This design was run with modified .lib files in place of the original ASAP7 PDK's. Gate delays, capacitances and power were changed (see the excerpt below), so these are not the results of the original ASAP7. The PDK's .lef, .gds and wire RC files are unchanged.

File: config.mk
export PLATFORM = asap7
export DESIGN_NAME = ysyx22041405_lsu_ctrl
export DESIGN_NICKNAME = d
export VERILOG_FILES = /design/src/rtl/ysyx22041405_lsu_ctrl.sv
export SDC_FILE = /design/constraint.sdc
export NUM_CORES = 1
export LEC_CHECK = 0
export BC_NLDM_LIB_FILES = /design/modified/asap7sc7p5t_AO_RVT_FF_nldm_211120.lib /design/modified/asap7sc7p5t_INVBUF_RVT_FF_nldm_220122.lib /design/modified/asap7sc7p5t_OA_RVT_FF_nldm_211120.lib /design/modified/asap7sc7p5t_SIMPLE_RVT_FF_nldm_211120.lib /design/modified/asap7sc7p5t_SEQ_RVT_FF_nldm_220123.lib
export BUFFER_PORTS_ARGS = -buffer_cell BUFx3_ASAP7_75t_R
export CAP_MARGIN = 20
export CORE_ASPECT_RATIO = 2
export CORE_MARGIN = 1.2
export CORE_UTILIZATION = 35
export CORNER = BC
export DETAILED_ROUTE_END_ITERATION = 8
export MAX_ROUTING_LAYER = M5
export PLACE_DENSITY = 0.67
export RECOVER_POWER = 100
export SYNTH_ARGS = -nofsm -noshare
export SYNTH_HDL_FRONTEND = slang
export SYNTH_SLANG_ARGS = --single-unit
File: constraint.sdc
# times in ps, capacitances in fF
create_clock -name clk -period 613 [get_ports clk]
set_clock_uncertainty 15 [all_clocks]
set_input_delay 122.6 -clock clk [delete_from_list [all_inputs] [get_ports clk]]
set_output_delay 122.6 -clock clk [all_outputs]
set_load 2 [all_outputs]
File: src/rtl/ysyx22041405_lsu_ctrl.sv
// Load/store stage: one instruction at a time from EX, optional bus access, packet to WBU.
// Define YSYX22041405_LSU_MISALIGN_CHK_EN to trap misaligned half/word accesses.
module ysyx22041405_lsu_ctrl #(
    parameter int WIDTH = 32
) (
    input  logic             clk,
    input  logic             rst_n,
    input  logic             in_valid,
    output logic             in_ready,
    input  logic [31:0]      in_pc,
    input  logic [31:0]      in_inst,
    input  logic [WIDTH-1:0] in_alu_res,
    input  logic [WIDTH-1:0] in_st_data,
    input  logic [4:0]       in_rf_waddr,
    input  logic             in_rf_we,
    input  logic             in_mem_ren,
    input  logic             in_mem_wen,
    input  logic [1:0]       in_size,
    input  logic             in_unsigned,
    input  logic             in_ebreak,
    input  logic             in_inst_valid,
    output logic             mem_req_valid,
    input  logic             mem_req_ready,
    output logic [WIDTH-1:0] mem_req_addr,
    output logic             mem_req_wen,
    output logic [WIDTH-1:0] mem_req_wdata,
    output logic [3:0]       mem_req_wstrb,
    input  logic             mem_rsp_valid,
    input  logic [WIDTH-1:0] mem_rsp_rdata,
    output logic             out_valid,
    input  logic             out_ready,
    output logic [31:0]      out_pc,
    output logic [31:0]      out_inst,
    output logic [4:0]       out_rf_waddr,
    output logic [WIDTH-1:0] out_rf_wdata,
    output logic [WIDTH-1:0] out_dm_rdata,
    output logic             out_rf_we,
    output logic             out_ebreak,
    output logic             out_inst_valid
);
    typedef enum logic [1:0] {IDLE, REQ, WAIT, OUT} state_t;

    state_t           state;
    logic [1:0]       off_q;
    logic [1:0]       size_q;
    logic             uns_q;
    logic             ren_q;
    logic             is_mem;
    logic             misalign;
    logic [3:0]       wstrb_d;
    logic [WIDTH-1:0] wdata_d;
    logic [7:0]       ld_b;
    logic [15:0]      ld_h;
    logic [WIDTH-1:0] ld_ext;

    assign is_mem = in_mem_ren | in_mem_wen;

`ifdef YSYX22041405_LSU_MISALIGN_CHK_EN
    assign misalign = (in_size == 2'd1 && in_alu_res[0])
                    || (in_size[1] && in_alu_res[1:0] != 2'b00);
`else
    assign misalign = 1'b0;
`endif

    always_comb begin
        wstrb_d = 4'b1111;
        wdata_d = in_st_data;
        unique case (in_size)
            2'd0: begin
                wstrb_d = 4'b0001 << in_alu_res[1:0];
                wdata_d = {4{in_st_data[7:0]}};
            end
            2'd1: begin
                wstrb_d = 4'b0011 << {in_alu_res[1], 1'b0};
                wdata_d = {2{in_st_data[15:0]}};
            end
            default: ;
        endcase
    end

    // Lane select uses the truncated address captured at accept time.
    assign ld_b = mem_rsp_rdata[{off_q, 3'b000} +: 8];
    assign ld_h = mem_rsp_rdata[{off_q[1], 4'b0000} +: 16];

    always_comb begin
        ld_ext = mem_rsp_rdata;
        unique case (size_q)
            2'd0: ld_ext = {{24{~uns_q & ld_b[7]}}, ld_b};
            2'd1: ld_ext = {{16{~uns_q & ld_h[15]}}, ld_h};
            default: ;
        endcase
    end

    always_ff @(posedge clk) begin
        if (!rst_n) begin
            state          <= IDLE;
            in_ready       <= 1'b1;
            off_q          <= '0;
            size_q         <= '0;
            uns_q          <= 1'b0;
            ren_q          <= 1'b0;
            mem_req_valid  <= 1'b0;
            mem_req_addr   <= '0;
            mem_req_wen    <= 1'b0;
            mem_req_wdata  <= '0;
            mem_req_wstrb  <= '0;
            out_valid      <= 1'b0;
            out_pc         <= '0;
            out_inst       <= '0;
            out_rf_waddr   <= '0;
            out_rf_wdata   <= '0;
            out_dm_rdata   <= '0;
            out_rf_we      <= 1'b0;
            out_ebreak     <= 1'b0;
            out_inst_valid <= 1'b0;
        end else begin
            unique case (state)
                IDLE: if (in_valid) begin
                    in_ready       <= 1'b0;
                    off_q          <= in_alu_res[1:0];
                    size_q         <= in_size;
                    uns_q          <= in_unsigned;
                    ren_q          <= in_mem_ren;
                    mem_req_addr   <= {in_alu_res[WIDTH-1:2], 2'b00};
                    mem_req_wen    <= in_mem_wen;
                    mem_req_wdata  <= wdata_d;
                    mem_req_wstrb  <= in_mem_wen ? wstrb_d : 4'b0000;
                    out_pc         <= in_pc;
                    out_inst       <= in_inst;
                    out_rf_waddr   <= in_rf_waddr;
                    out_rf_wdata   <= in_alu_res;
                    out_dm_rdata   <= '0;
                    out_ebreak     <= in_ebreak;
                    if (is_mem && misalign) begin
                        out_rf_we      <= 1'b0;
                        out_inst_valid <= 1'b0;
                        out_valid      <= 1'b1;
                        state          <= OUT;
                    end else begin
                        out_rf_we      <= in_rf_we & ~in_mem_wen;
                        out_inst_valid <= in_inst_valid;
                        mem_req_valid  <= is_mem;
                        out_valid      <= ~is_mem;
                        state          <= is_mem ? REQ : OUT;
                    end
                end
                REQ: if (mem_req_ready) begin
                    mem_req_valid <= 1'b0;
                    state         <= WAIT;
                end
                WAIT: if (mem_rsp_valid) begin
                    if (ren_q) begin
                        out_rf_wdata <= ld_ext;
                        out_dm_rdata <= mem_rsp_rdata;
                    end
                    out_valid <= 1'b1;
                    state     <= OUT;
                end
                OUT: if (out_ready) begin
                    out_valid <= 1'b0;
                    in_ready  <= 1'b1;
                    state     <= IDLE;
                end
                default: state <= IDLE;
            endcase
        end
    end
endmodule

File: asap7_excerpts/config.mk
# Excerpt of asap7/config.mk
# A value set with ?= is a default, which the design's own settings replace.
export DONT_USE_CELLS          = *x1p*_ASAP7* *xp*_ASAP7*
export DONT_USE_CELLS          += SDF* ICG*
export IO_PLACER_H             ?= M4
export IO_PLACER_V             ?= M5
export PLACE_DENSITY ?= 0.60
export MIN_ROUTING_LAYER       ?= M2
export MIN_CLK_ROUTING_LAYER   ?= M4
export MAX_ROUTING_LAYER       ?= M7
File: asap7_excerpts/tech.lef
# Excerpt of asap7/lef/asap7_tech_1x_201209.lef
LAYER M1
  TYPE ROUTING ;
  DIRECTION VERTICAL ;
  PITCH 0.036 ;
  WIDTH 0.018 ;
END M1
LAYER M2
  TYPE ROUTING ;
  DIRECTION HORIZONTAL ;
  WIDTH 0.018 ;
  PITCH 0.045 0.036 ;
END M2
LAYER M3
  TYPE ROUTING ;
  DIRECTION VERTICAL ;
  PITCH 0.036 ;
  WIDTH 0.018 ;
END M3
LAYER M4
  TYPE ROUTING ;
  DIRECTION HORIZONTAL ;
  PITCH 0.048 ;
  WIDTH 0.024 ;
END M4
LAYER M5
  TYPE ROUTING ;
  DIRECTION VERTICAL ;
  PITCH 0.048 ;
  WIDTH 0.024 ;
END M5
LAYER M6
  TYPE ROUTING ;
  DIRECTION HORIZONTAL ;
  PITCH 0.064 ;
  WIDTH 0.032 ;
END M6
LAYER M7
  TYPE ROUTING ;
  DIRECTION VERTICAL ;
  PITCH 0.064 ;
  WIDTH 0.032 ;
  TYPE ROUTING ;
  DIRECTION VERTICAL ;
END M7
# Excerpt of asap7/lef/asap7sc7p5t_28_R_1x_220121a.lef
SITE asap7sc7p5t
  CLASS CORE ;
  SIZE 0.054 BY 0.270 ;
END asap7sc7p5t
File: asap7_excerpts/setRC.tcl
# Excerpt of asap7/setRC.tcl
# Resistance in kohm and capacitance in fF, per um of wire. Final timing uses extracted values instead.
set_layer_rc -layer M2 -resistance 4.62311E-02 -capacitance 1.84542E-01
set_layer_rc -layer M3 -resistance 3.63251E-02 -capacitance 1.53955E-01
set_layer_rc -layer M4 -resistance 2.03083E-02 -capacitance 1.89434E-01
set_layer_rc -layer M5 -resistance 1.93005E-02 -capacitance 1.71593E-01
set_layer_rc -layer M6 -resistance 1.18619E-02 -capacitance 1.76146E-01
set_layer_rc -layer M7 -resistance 1.25311E-02 -capacitance 1.47030E-01
set_wire_rc -signal -resistance 3.23151E-02 -capacitance 1.73323E-01
set_wire_rc -clock -resistance 5.13971E-02 -capacitance 1.44549E-01
File: asap7_excerpts/modified/cells.lib
/* Modified .lib (not the original ASAP7 values) */
/* An excerpt, not the whole library; the values are the modified ones that the flow read. It holds,
   for a selection of cell families, the type with the most total area after synthesis (run 1). Some
   cells of the worst setup path after layout (run 1) are included. Some of that path's arcs have
   their delay table, with only the index points near the path's slews and loads. Where several
   tables fit an arc's edges, the slowest sets its delay; tables that set no delay on this path are
   left out. Further tables are examples, with their first few index points only. All files have the
   units and conditions of the first. Everything else is left out. */
/* /design/modified/asap7sc7p5t_AO_RVT_FF_nldm_211120.lib (modified) */
library (asap7sc7p5t_AO_RVT_FF_nldm_211120) {
  delay_model : table_lookup;
  capacitive_load_unit (1,ff);
  leakage_power_unit : "1pW";
  time_unit : "1ps";
  voltage_unit : "1V";
  input_threshold_pct_fall : 50;
  input_threshold_pct_rise : 50;
  nom_voltage : 0.77;
  output_threshold_pct_fall : 50;
  output_threshold_pct_rise : 50;
  slew_lower_threshold_pct_fall : 10;
  slew_lower_threshold_pct_rise : 10;
  slew_upper_threshold_pct_fall : 90;
  slew_upper_threshold_pct_rise : 90;
  lu_table_template (delay_template_7x7_x1) {
    variable_1 : input_net_transition;
    variable_2 : total_output_net_capacitance;
  }
  cell (AO21x1_ASAP7_75t_R) {
    area : 0.08748;
    leakage_power () {
      value : 46.7486;
    }
    pin (Y) {
      direction : output;
      function : "(A1 * A2) + (B)";
      timing () {
        related_pin : "A1";
        timing_sense : positive_unate;
        timing_type : combinational;
        cell_rise (delay_template_7x7_x1) {
          index_1 ("5, 10");
          index_2 ("0.72, 1.44, 2.88");
          values ( \
            "18.7044, 22.1549, 28.3354", \
            "20.0362, 23.4924, 29.6646" \
          );
        }
      }
    }
    pin (A1) {
      direction : input;
      capacitance : 0.620008;
    }
    pin (A2) {
      direction : input;
      capacitance : 0.634173;
    }
    pin (B) {
      direction : input;
      capacitance : 0.634463;
    }
  }
}
/* /design/modified/asap7sc7p5t_INVBUF_RVT_FF_nldm_220122.lib (modified) */
library (asap7sc7p5t_INVBUF_RVT_FF_nldm_211120) {
  lu_table_template (delay_template_7x7_x1) {
    variable_1 : input_net_transition;
    variable_2 : total_output_net_capacitance;
  }
  cell (BUFx2_ASAP7_75t_R) {
    area : 0.0729;
    leakage_power () {
      value : 70.4527;
    }
    pin (Y) {
      direction : output;
      function : "A";
      timing () {
        related_pin : "A";
        timing_sense : positive_unate;
        timing_type : combinational;
        cell_fall (delay_template_7x7_x1) {
          index_1 ("5, 10, 20, 40, 80, 160, 320");
          index_2 ("23.04, 46.08, 92.16");
          values ( \
            "39.8217, 66.6058, 120.096", \
            "41.4448, 68.2199, 121.71", \
            "44.5322, 71.325, 124.821", \
            "49.6531, 76.4239, 129.922", \
            "56.7233, 83.4518, 136.725", \
            "66.7106, 93.3994, 146.873", \
            "81.4166, 108.192, 161.789" \
          );
        }
      }
    }
    pin (A) {
      direction : input;
      capacitance : 0.767466;
    }
  }
  cell (INVx1_ASAP7_75t_R) {
    area : 0.04374;
    leakage_power () {
      value : 25.4406;
    }
    pin (Y) {
      direction : output;
      function : "!A";
      timing () {
        related_pin : "A";
        timing_sense : negative_unate;
        timing_type : combinational;
        cell_rise (delay_template_7x7_x1) {
          index_1 ("5, 10");
          index_2 ("0.72, 1.44");
          values ( \
            "4.58177, 6.32393", \
            "5.88563, 7.80744" \
          );
        }
      }
    }
    pin (A) {
      direction : input;
      capacitance : 0.840971;
    }
  }
}
/* /design/modified/asap7sc7p5t_OA_RVT_FF_nldm_211120.lib (modified) */
library (asap7sc7p5t_OA_RVT_FF_nldm_211120) {
  lu_table_template (delay_template_7x7_x1) {
    variable_1 : input_net_transition;
    variable_2 : total_output_net_capacitance;
  }
  power_lut_template (power_template_7x7_x1) {
    variable_1 : input_transition_time;
    variable_2 : total_output_net_capacitance;
  }
  cell (OA211x2_ASAP7_75t_R) {
    area : 0.11664;
    leakage_power () {
      value : 87.896;
    }
    pin (Y) {
      direction : output;
      function : "(A1 * B * C) + (A2 * B * C)";
      timing () {
        related_pin : "C";
        timing_sense : positive_unate;
        timing_type : combinational;
        when : "(A1 * A2 * B)";
        cell_fall (delay_template_7x7_x1) {
          index_1 ("40, 80, 160, 320");
          index_2 ("1.44, 2.88");
          values ( \
            "61.6927, 66.3135", \
            "80.7459, 85.6624", \
            "108.406, 113.815", \
            "149.712, 155.798" \
          );
        }
      }
      internal_power () {
        related_pin : "C";
        when : "(!A1 * A2 * B)";
        rise_power (power_template_7x7_x1) {
          index_1 ("5, 10, 20");
          index_2 ("1.44, 2.88");
          values ( \
            "0.237034, 0.24323", \
            "0.234835, 0.240822", \
            "0.232107, 0.237165" \
          );
        }
      }
    }
    pin (A1) {
      direction : input;
      capacitance : 0.698104;
    }
    pin (A2) {
      direction : input;
      capacitance : 0.735841;
    }
    pin (B) {
      direction : input;
      capacitance : 0.563752;
    }
    pin (C) {
      direction : input;
      capacitance : 0.576967;
    }
  }
}
/* /design/modified/asap7sc7p5t_SIMPLE_RVT_FF_nldm_211120.lib (modified) */
library (asap7sc7p5t_SIMPLE_RVT_FF_nldm_250407) {
  lu_table_template (delay_template_7x7) {
    variable_1 : input_net_transition;
    variable_2 : total_output_net_capacitance;
  }
  power_lut_template (power_template_7x7) {
    variable_1 : input_transition_time;
    variable_2 : total_output_net_capacitance;
  }
  cell (AND2x2_ASAP7_75t_R) {
    area : 0.08748;
    cell_leakage_power : 34.728;
    leakage_power () {
      value : 34.728;
    }
    pin (Y) {
      direction : output;
      function : "(A * B)";
      timing () {
        related_pin : "A";
        timing_sense : positive_unate;
        timing_type : combinational;
        cell_rise (delay_template_7x7) {
          index_1 ("5, 10");
          index_2 ("1.44, 2.88, 5.76");
          values ( \
            "18.9111, 22.1493, 27.7351", \
            "20.1734, 23.4085, 28.9869" \
          );
        }
      }
    }
    pin (A) {
      direction : input;
      capacitance : 0.689943;
    }
    pin (B) {
      direction : input;
      capacitance : 0.703953;
    }
  }
  cell (NAND2x1_ASAP7_75t_R) {
    area : 0.08748;
    cell_leakage_power : 48.9253;
    leakage_power () {
      value : 48.9253;
    }
    pin (Y) {
      direction : output;
      function : "(!A) + (!B)";
      timing () {
        related_pin : "A";
        timing_sense : negative_unate;
        timing_type : combinational;
        cell_rise (delay_template_7x7) {
          index_1 ("5, 10");
          index_2 ("0.72, 1.44, 2.88");
          values ( \
            "11.8651, 14.9285, 20.8834", \
            "14.3728, 17.4545, 23.45" \
          );
        }
      }
    }
    pin (A) {
      direction : input;
      capacitance : 1.15451;
    }
    pin (B) {
      direction : input;
      capacitance : 1.15619;
    }
  }
  cell (NOR2x1_ASAP7_75t_R) {
    area : 0.08748;
    cell_leakage_power : 28.8999;
    leakage_power () {
      value : 28.8999;
    }
    pin (Y) {
      direction : output;
      function : "(!A * !B)";
      timing () {
        related_pin : "A";
        timing_sense : negative_unate;
        timing_type : combinational;
        cell_rise (delay_template_7x7) {
          index_1 ("5, 10, 20");
          index_2 ("0.72, 1.44");
          values ( \
            "8.9924, 11.496", \
            "10.6076, 13.1912", \
            "12.6886, 15.7689" \
          );
        }
      }
    }
    pin (A) {
      direction : input;
      capacitance : 1.47074;
    }
    pin (B) {
      direction : input;
      capacitance : 1.49066;
    }
  }
  cell (OR2x2_ASAP7_75t_R) {
    area : 0.08748;
    cell_leakage_power : 44.8556;
    leakage_power () {
      value : 44.8556;
    }
    pin (Y) {
      direction : output;
      function : "(A) + (B)";
      timing () {
        related_pin : "A";
        timing_sense : positive_unate;
        timing_type : combinational;
        cell_rise (delay_template_7x7) {
          index_1 ("5, 10, 20");
          index_2 ("1.44, 2.88, 5.76");
          values ( \
            "13.8552, 16.1398, 20.1674", \
            "15.3691, 17.6478, 21.6828", \
            "18.2223, 20.5009, 24.5253" \
          );
        }
      }
      internal_power () {
        related_pin : "B";
        rise_power (power_template_7x7) {
          index_1 ("5, 10");
          index_2 ("1.44, 2.88");
          values ( \
            "0.276742, 0.290329", \
            "0.268786, 0.281681" \
          );
        }
      }
    }
    pin (A) {
      direction : input;
      capacitance : 0.671719;
    }
    pin (B) {
      direction : input;
      capacitance : 0.669289;
    }
  }
  cell (TIELOx1_ASAP7_75t_R) {
    area : 0.04374;
    cell_leakage_power : 1.2354;
    leakage_power () {
      value : 1.2354;
    }
    pin (L) {
      direction : output;
      function : "0";
    }
  }
}
/* /design/modified/asap7sc7p5t_SEQ_RVT_FF_nldm_220123.lib (modified) */
library (asap7sc7p5t_SEQ_RVT_FF_nldm_220123) {
  lu_table_template (delay_template_7x7) {
    variable_1 : input_net_transition;
    variable_2 : total_output_net_capacitance;
  }
  power_lut_template (passive_power_template_7x1) {
    variable_1 : input_transition_time;
  }
  cell (DFFHQNx1_ASAP7_75t_R) {
    area : 0.2916;
    leakage_power () {
      value : 113.024;
    }
    pin (QN) {
      direction : output;
      function : "IQN";
      timing () {
        related_pin : "CLK";
        timing_sense : non_unate;
        timing_type : rising_edge;
        cell_rise (delay_template_7x7) {
          index_1 ("5, 10");
          index_2 ("0.72, 1.44, 2.88");
          values ( \
            "36.4553, 40.0531, 45.9355", \
            "38.154, 41.7088, 47.598" \
          );
        }
      }
    }
    pin (CLK) {
      direction : input;
      capacitance : 0.568991;
      internal_power () {
        when : "(!D * !QN)";
        fall_power (passive_power_template_7x1) {
          index_1 ("5, 10, 20");
          values ( \
            "0.664244, 0.658882, 0.65411" \
          );
        }
      }
    }
    pin (D) {
      direction : input;
      capacitance : 0.677272;
    }
    ff (IQN,IQNN) {
      clocked_on : "CLK";
      next_state : "!D";
    }
  }
}
# results with the modified .lib
Yosys cells after proc, flatten, opt, wreduce, memory -nomap -nowiden
Index checks and enable logic that the tools add are counted.
{"block": "word_totals", "register_bits": 214, "input_bits": 179, "output_inout_bits": 208}
{"block": "op_classes", "eq_ne": 10, "n_shift": 4, "muxes": 28, "bitwise_logic": 7, "n_reduce_logical": 13}
{"operator": "one-hot mux 32 bit (2 select lines)", "n": 4}
{"operator": "2-to-1 mux 32 bit", "n": 6}
{"operator": "variable part select 32 x 6 -> 16 bit", "n": 1}
{"operator": "variable part select 32 x 6 -> 8 bit", "n": 1}
{"operator": "AND reduction 4 bit", "n": 3}
{"operator": "2-to-1 mux 2 bit", "n": 5}
{"operator": "inequality test 2 bit (second input constant)", "n": 5}
{"operator": "one-hot mux 2 bit (4 select lines)", "n": 1}
{"operator": "one-hot mux 4 bit (2 select lines)", "n": 1}
{"operator": "2-to-1 mux 1 bit", "n": 7}
{"operator": "== test 2 x 1 -> 1 bit (second input constant)", "n": 3}
{"operator": "zero test 2 bit", "n": 3}
{"operator": "AND reduction 3 bit", "n": 2}
{"operator": "nonzero test 2 bit", "n": 3}
{"operator": "== test 2 bit (second input constant)", "n": 2}
{"operator": "2-to-1 mux 4 bit", "n": 1}
{"operator": "one-hot mux 1 bit (2 select lines)", "n": 2}
{"operator": "left shift 1 x 2 -> 4 bit (first input constant)", "n": 1}
{"operator": "left shift 2 x 2 -> 4 bit (first input constant)", "n": 1}
{"operator": "AND 1 bit", "n": 3}
{"operator": "NOT 1 bit", "n": 3}
{"operator": "one-hot mux 1 bit (3 select lines)", "n": 1}
{"operator": "nonzero test 3 bit", "n": 1}
{"operator": "AND reduction 2 bit", "n": 1}
{"operator": "bitwise OR 1 bit", "n": 1}

Logic depth before layout (Yosys ltp)
Gate-level depths: netlist (run 1).
{"block": "logic_depth", "word_depth": 6, "ltp_mapped": 8, "mapped_depth_nobuf": 5}

Least setup slack after synthesis (run 1)
No wires, ideal clock.
{"block": "synth_path", "path_kind": "input -> register", "from": "input port mem_rsp_rdata[7]", "to": "register out_rf_wdata[21]", "t_arrival_ps": 310.2, "required_time_ps": 586.2, "path_slack_ps": 276.0, "stages": 6, "cell_sequence": "AND2x2 AO21x1 AO22x1 OA211x2 BUFx3 OA21x2"}
{"block": "synth_between", "elab_chain_cells": 6}
{"item": "start: declaration", "line": "29", "source": "input logic [WIDTH-1:0] mem_rsp_rdata,"}
{"item": "variable part select 32 x 6 -> 8 bit", "line": "82", "source": "assign ld_b = mem_rsp_rdata[{off_q, 3'b000} +: 8];"}
{"item": "AND 1 bit", "line": "88", "source": "2'd0: ld_ext = {{24{~uns_q & ld_b[7]}}, ld_b};"}
{"item": "one-hot mux 32 bit (2 select lines)", "line": "87", "source": "unique case (size_q)"}
{"item": "2-to-1 mux 32 bit", "line": "152", "source": "if (ren_q) begin"}
{"item": "2-to-1 mux 32 bit", "line": "151", "source": "WAIT: if (mem_rsp_valid) begin"}
{"item": "one-hot mux 32 bit (2 select lines)", "line": "117", "source": "unique case (state)"}
{"item": "end signal: assignment", "line": "131", "source": "out_rf_wdata <= in_alu_res;"}
{"item": "end signal: assignment", "line": "153", "source": "out_rf_wdata <= ld_ext;"}
{"item": "end: declaration", "line": "35", "source": "output logic [WIDTH-1:0] out_rf_wdata,"}
No other way between the ends. The select of a mux whose other input is x is not followed.
A chain may end at the register's enable or synchronous reset.

Worst setup path after layout (run 1)
{"block": "layout_path", "from": "input port rst_n", "to": "register out_inst[8]"}
{"item": "start: declaration", "line": "7", "source": "input logic rst_n,"}
{"item": "end signal: assignment", "line": "129", "source": "out_inst <= in_inst;"}
{"item": "end: declaration", "line": "33", "source": "output logic [31:0] out_inst,"}
No word-level cell between the ends.

Use of the excerpt's cells after synthesis (run 1)
{"cell_type": "DFFHQNx1", "n": 214, "area_um2": 62.402}
{"cell_type": "OA211x2", "n": 163, "area_um2": 19.012}
{"cell_type": "OR2x2", "n": 137, "area_um2": 11.985}
{"cell_type": "INVx1", "n": 219, "area_um2": 9.579}
{"cell_type": "AO21x1", "n": 72, "area_um2": 6.299}
{"cell_type": "BUFx2", "n": 86, "area_um2": 6.269}
{"cell_type": "AND2x2", "n": 58, "area_um2": 5.074}
{"cell_type": "NAND2x1", "n": 13, "area_um2": 1.137}
{"cell_type": "NOR2x1", "n": 5, "area_um2": 0.437}
{"cell_type": "TIELOx1", "n": 1, "area_um2": 0.044}
{"cell_type": "other types (16)", "n": 191, "area_um2": 20.602}
{"cell_type": "total", "n": 1159, "area_um2": 142.840}

Slew, load and delay along the final worst setup path (run 1)
With extracted wires. A load is pins plus wire; the timer also models wire resistance, so a delay can differ from the table's value at that load.
{"block": "layout_path_start", "path_kind": "input -> register", "input_arrival_ps": 122.6}
{"cell_type": "BUFx2", "arc": "A -> Y", "edge_in_out": "fall -> fall", "wire_delay_in_ps": 0.1, "in_slew_ps": 0.2, "output_load_fF": 101.57, "cell_delay_ps": 75.1, "t_out_ps": 197.8}
{"cell_type": "BUFx2", "arc": "A -> Y", "edge_in_out": "fall -> fall", "wire_delay_in_ps": 105.9, "in_slew_ps": 421.1, "output_load_fF": 40.63, "cell_delay_ps": 96.2, "t_out_ps": 399.9}
{"cell_type": "OA211x2", "arc": "C -> Y", "edge_in_out": "fall -> fall", "wire_delay_in_ps": 25.9, "in_slew_ps": 143.7, "output_load_fF": 0.71, "cell_delay_ps": 100.1, "t_out_ps": 525.9}
{"block": "layout_path_end", "t_arrival_ps": 526.0, "required_time_ps": 657.8, "path_slack_ps": 131.8}

# results with the modified .lib
==> impl_results.md, run 1 <==
* Status: finished with violations
* Failing checks: max-capacitance violations, max-slew violations
* Commonest cells in the netlist: INVx1 (219), DFFHQNx1 (214), OA211x2 (163)
* GR Layer Usage M2 at 0.202
* Die Height at 31.0 um
* Crit Path Max Fanout at 130
* Setup total negative slack at 0 ps
* Vias at ~12k
* Die area at 517 um^2
* Vias in the first global route at ~11k
* Slowest stage delay, CP at 100 ps
* Count leader, synth: INVx1
* Slowest CP cell: OA211x2
* Layout net count at 1657
* Post-Syn Area at 143 um^2
* Max_cap viols at 2
* Period minus WS final at about 480 ps
* RePlAce Congestion at 0.687
* Most used routing layer: M2
* CTS tree: done
* Hold Path Class: reg -> reg
* Seq/Total Area, Yosys at 0.437
* Top area cells in the synthesized netlist: DFFHQNx1 (44%), OA211x2 (13%), OR2x2 (8.4%), INVx1 (6.7%), OA21x2 (4.9%)
* # hold bufs at CTS at 0
* CORE AREA at 403 um^2
* H-tree Lvls at 1
* Post-DR vias/cell at between 6 and 7
* IO Count at ~390
* DRT Pass-1 Iters at 4
* YS warnings at 1
* Top Family by Delay on Critical Path: buffers and inverters
* # DRC at 0
* Congestion Overflow GR at 0
* GR M3 Demand/Resource at 0.201
* Critical Path, Cell by Cell: BUFx2 -> BUFx2 -> OA211x2
* RSZ-0062 raised after global routing: no
* Root buffer cell: BUFx8
* Mapped Cells at between 1k and 1.5k
* Asr flop ratio synth at 0
* Layout area overhead at 24.3%
* DRT iter0 DRCs at around 280
* Die X at between 15 and 20 um
* First-pass GRT wire length at about 6500 um
* Design Power at 1.91 mW
* Slew Limit Headroom at -0.473
* Critical path class: in -> reg
* Antenna cells at 0
* WP data required at 658 ps
* Post-synthesis cell type count at 26
* Worst path arrival time at 526 ps
* Fraction of layout instances using a drive strength above 1 at 0.567
* Setup crit start kind: input port
* Clock sinks at about 210
* Final period utilization at 0.785
* Area leader, netlist: DFFHQNx1
* CTS-repair resized insts at 0
* Antenna-violating nets left at 0
* Largest net degree at the start of global routing at approximately 130
* CP dominant cell by count: BUFx2
* Synth Register Bits at around 210
* Ys flop type: DFFHQNx1
* Syn_area_per_cell at between 0.1 and 0.15 um^2
* CP Capture Type: flop
* Peak Freq at around 2100 MHz
* Clock Pin Slew Worst Setup and Hold Paths at ~21 ps
* Routed len/inst at ~2.6 um
* Hold Vio Cnt, Final at 0
* Skew-Pair Late Insertion Delay at about 64 ps
* Postcts setup bufs at 0
* Cell Rows at 105
* CTS buffer count at 11
* Clock Tree Buf Depth at 3
* Hpwl dp at roughly 3400 um
* M4 GRT Util at 0.0444
* Slew Limit Fails at 238
* Lkg Pwr at between 70 and 80 nW
* Post-synth top area share at 0.437
* GRT Total Usage at 0.130
* Total Wirelength at 4470 um
* Pwr dens at approximately 11000 mW/mm^2
* Number of I/O port buffers at ~380
* Buf/Inv on CP at 2
* Max IR drop VDD at 0.00351 V
* Worst Max-Slew Pin Slew at 471 ps
* Effective utilization at floorplan at 0.355
* Setup Viol. Count Final at 0
## cell type report
cell class | instances | area, um^2
Tie cell | 2 | 0.0875
Fill cell | 2078 | 225
Tap cell | 210 | 6.12
Sequential cell | 214 | 62.4
Timing Repair Buffer | 395 | 31.4
Inverter | 220 | 9.62
Multi-Input combinational cell | 634 | 63.9
Clock inverter | 5 | 0.744
Clock buffer | 12 | 3.24
## worst paths after layout
kind                            cells after the start                   start                            to  slack, ps
worst max-delay path                                3                   rst_n      out_inst[8]$_SDFFE_PN0P_        132
worst max register to register                      5   state[0]$_SDFFE_PN0P_  out_rf_waddr[0]$_SDFFE_PN0P_        133
worst min-delay path                                1  out_valid$_SDFFE_PN0P_        out_valid$_SDFFE_PN0P_         32
worst min register to register                      1  out_valid$_SDFFE_PN0P_        out_valid$_SDFFE_PN0P_         32
## state kept, by name (all words and copies together) (netlist names), 4 cells and up
signal         flops
mem_req_addr      30
out_pc            32
mem_req_wdata     32
out_dm_rdata      32
out_rf_waddr       5
out_inst          32
out_rf_wdata      32
mem_req_wstrb      4
## layout by cell type, fill, tap and decap left out, drive strengths merged
cell / netlist / routed
BUF: 90 / 407
INV: 220 / 224
DFFHQN: 214 / 214
OA211: 163 / 163
OR2: 137 / 137
AO21: 72 / 72
OA21: 68 / 68
AND2: 59 / 59
AND3: 41 / 41
AO221: 23 / 23
AND4: 18 / 18
AO32: 18 / 18
NAND2: 14 / 14
OAI21: 5 / 5
NOR2: 5 / 5
AO22: 4 / 4
OR3: 3 / 3
AOI21: 3 / 3
TIELO: 1 / 2
OR4: 1 / 1
CKINVDC: 0 / 1
## metal layers
layer  part of all wire  wire (um)
M2                 0.34       1530
M6                    0          0
M4                 0.12        538
M7                    0          0
M3                 0.47       2120
M5                0.064        286
## report_power, final
part / internal (mW) / switching, mW
combinational: 0.404 / 0.441
sequential: 0.644 / 0.0442
clock: 0.161 / 0.213
total: 1.21 / 0.699
## metrics by stage
step,hold WS (ps),area [um^2],utilization,cells,setup WS (ps)
final,31.7,178,0.441,1692,132
after global routing,33.7,178,0.441,1692,119
after CTS,31.5,181,0.450,1692,199
after detailed placement,31.4,177,0.440,1675,176
after global placement,30.2,177,0.440,1675,177
after floorplan,28.6,143,-,1160,276
## logic make-up after synthesis
| family | share of synthesized area |
|---|---|
| compound gates | 0.274 |
| buf+inv | 0.115 |
| flops | 0.437 |
| other cells | 0.000306 |
| simple gates | 0.174 |
## worst reg2reg max path, stage by stage (launching register included)
cell and delay, ps:
DFFHQNx1 41, BUFx2 55, AND3x2 211, BUFx2 84, OR2x2 29, OA211x2 30
(Power assumes the default switching activity.)
==> run 2: changes to the inputs <==
==> constraint.sdc (replaced) <==
# times in ps, capacitances in fF
create_clock -name clk -period 480 [get_ports clk]
set_clock_uncertainty 15 [all_clocks]
set_input_delay 96 -clock clk [delete_from_list [all_inputs] [get_ports clk]]
set_output_delay 96 -clock clk [all_outputs]
set_load 2 [all_outputs]
# results with the modified .lib
==> run 2 against run 1 <==
Compared with the run above:
- the flow now finishes without violations
- routed wire length grew 0.74%
- register-to-register slack lost 74 ps
- via count grew 0.62%
- first-iteration DRC count grew 9.6%
- cell count grew 0.35%
- combinational power grew 25%
- worst setup slack lost 72 ps
- die area is the same
==> impl_results.md, run 2 (synthesized netlist as in run 1, its figures left out) <==
* Vias at between 10k and 15k
* Worst setup startpoint: state[1]$_SDFFE_PN0P_
* Comb pwr share at 0.438
* Clock Pin Slew Worst Setup and Hold Paths at slightly below 20 ps
* R2r endpoint: out_rf_wdata[9]$_SDFFE_PN0P_
* Clock sinks at 214
* DRT iter0 DRCs at just over 300
* Die area at between 500 and 600 um^2
* RR Startpoint: state[1]$_SDFFE_PN0P_
* IO Count at about 390
* Worst r2r path cells at 5
* Clock Tree Buf Depth at 3
* Post-DR vias/cell at around 6.9
* Crit path to: out_rf_wdata[9]$_SDFFE_PN0P_
* Max IR drop VDD at ~0.0034 V
* CORE AREA at around 400 um^2
* Total Wirelength at between 4000 and 5000 um
* Cell Rows at ~110
* # DRC at 0
* Effective utilization at floorplan at 0.355
* Lkg Pwr at 80.5 nW
* Antenna-violating nets left at 0
* Skew-Pair Late Insertion Delay at between 60 and 70 ps
* Pwr dens at between 10000 and 15000 mW/mm^2
* # hold bufs at CTS at 0
* Worst path arrival time at ~470 ps
* CTS buffer count at 11
* Postcts setup bufs at 0
* Setup total negative slack at 0 ps
* Reg2Reg Setup Slack at between 50 and 60 ps
* Period minus WS final at 421 ps
* Root buffer cell: BUFx8
* Largest net degree at the start of global routing at between 90 and 100
* Congestion Overflow GR at 0
* Fraction of layout instances using a drive strength above 1 at 0.569
* Max_cap viols at 0
* Crit Path Max Fanout at 26
* Hpwl dp at between 3000 and 4000 um
* Critical path class: reg -> reg
* Part of the power in registers at 0.366
* Clk pwr share at 0.196
* CTS tree: done
* Slew Limit Fails at 0
* Routed len/inst at around 2.7 um
* Worst Max-Slew Pin Slew at slightly below 200 ps
* Worst hold margin at between 30 and 40 ps
* Switching share of power at 0.369
* CTS-repair resized insts at 0
* RePlAce Congestion at 0.666
* Status: completed
* Hold Vio Cnt, Final at 0
* Vias in the first global route at around 11k
* Hold Path Class: reg -> reg
* Slew Limit Headroom at 0.396
* Die X at between 15 and 20 um
* Number of I/O port buffers at 384
* GRT Total Usage at 0.132
* Setup crit start kind: flop
* Layout net count at between 1.5k and 2k
* Net Sw Power at about 0.89 mW
* Setup Viol. Count Final at 0
* Die Height at roughly 31 um
* H-tree Lvls at 1
* P_int at between 1.5 and 2 mW
* DRT Pass-1 Iters at 4
* WP data required at 527 ps
* RSZ-0062 raised after global routing: no
* Peak Freq at approximately 2400 MHz
* Layout area overhead at 24.8%
* Antenna cells at 0
* Most common cell after layout, fill and taps aside: INVx1
* Commonest non-fill, non-tap cells in the layout: INVx1 (220), DFFHQNx1 (214), BUFx2 (213)
* Final period utilization at 0.876
* CP Capture Type: flop
* First-pass GRT wire length at about 6600 um
run 2: cell types whose count changed in the layout (fill, tap and decap cells not counted), moves of 2 or more:
cell,delta
BUFx3,+4
AND3x4,+2
BUFx6f,+2
INVx5,-2
run 2: critical path, cell delays in order (launching register included):
cell and delay [ps]:
DFFHQNx1 72, INVx1 67, AND3x4 60, OA21x2 69, OA211x2 82, AO32x1 40
run 2: cell type report:
cell class	instances	area [um^2]
clock buffer	12	3.27
timing repair buffer	402	32.3
clock inverter	4	0.452
multi-input combinational	634	64.0
sequential	214	62.4
tap	210	6.12
fill	2097	224
tie	2	0.0875
inverter	220	9.62
run 2: how the worst min path moves through the flow:
stage | start | end | cells after the start
finish | out_valid$_SDFFE_PN0P_ | out_valid$_SDFFE_PN0P_ | 1
global route | out_valid$_SDFFE_PN0P_ | out_valid$_SDFFE_PN0P_ | 1
CTS | out_valid$_SDFFE_PN0P_ | out_valid$_SDFFE_PN0P_ | 1
detailed placement | out_valid$_SDFFE_PN0P_ | out_valid$_SDFFE_PN0P_ | 1
global placement | out_valid$_SDFFE_PN0P_ | out_valid$_SDFFE_PN0P_ | 1
floorplan | out_valid$_SDFFE_PN0P_ | out_valid$_SDFFE_PN0P_ | 1
run 2: through the flow:
stage / setup WS [ps] / instances / power, mW / instance area, um^2 / util
finish: 59.5 / 1698 / 2.42 / 178 / 0.443
global route: 53.4 / 1698 / 2.49 / 178 / 0.443
floorplan: 170 / 1160 / 1.69 / 143 / -
global placement: 114 / 1682 / 2.02 / 178 / 0.442
detailed placement: 109 / 1682 / 2.03 / 178 / 0.442
CTS: 114 / 1698 / 2.49 / 182 / 0.451
run 2: power by group through the flow:
stage                     sequential, mW  clock, mW  combinational [mW]
final                              0.884      0.473                1.06
after global routing               0.890      0.495                1.11
after CTS                          0.888      0.478                1.12
after detailed placement           0.910          0                1.12
after global placement             0.909          0                1.11
after floorplan                    0.896          0               0.793
run 2: routing by layer:
metal	up-vias	global-route usage	wire length, um
M7	-	-	0
M2	6221	0.211	1600
M1	4504	-	-
M3	852	0.202	2120
M6	0	-	0
M5	0	0.0457	309
M4	191	0.0375	472
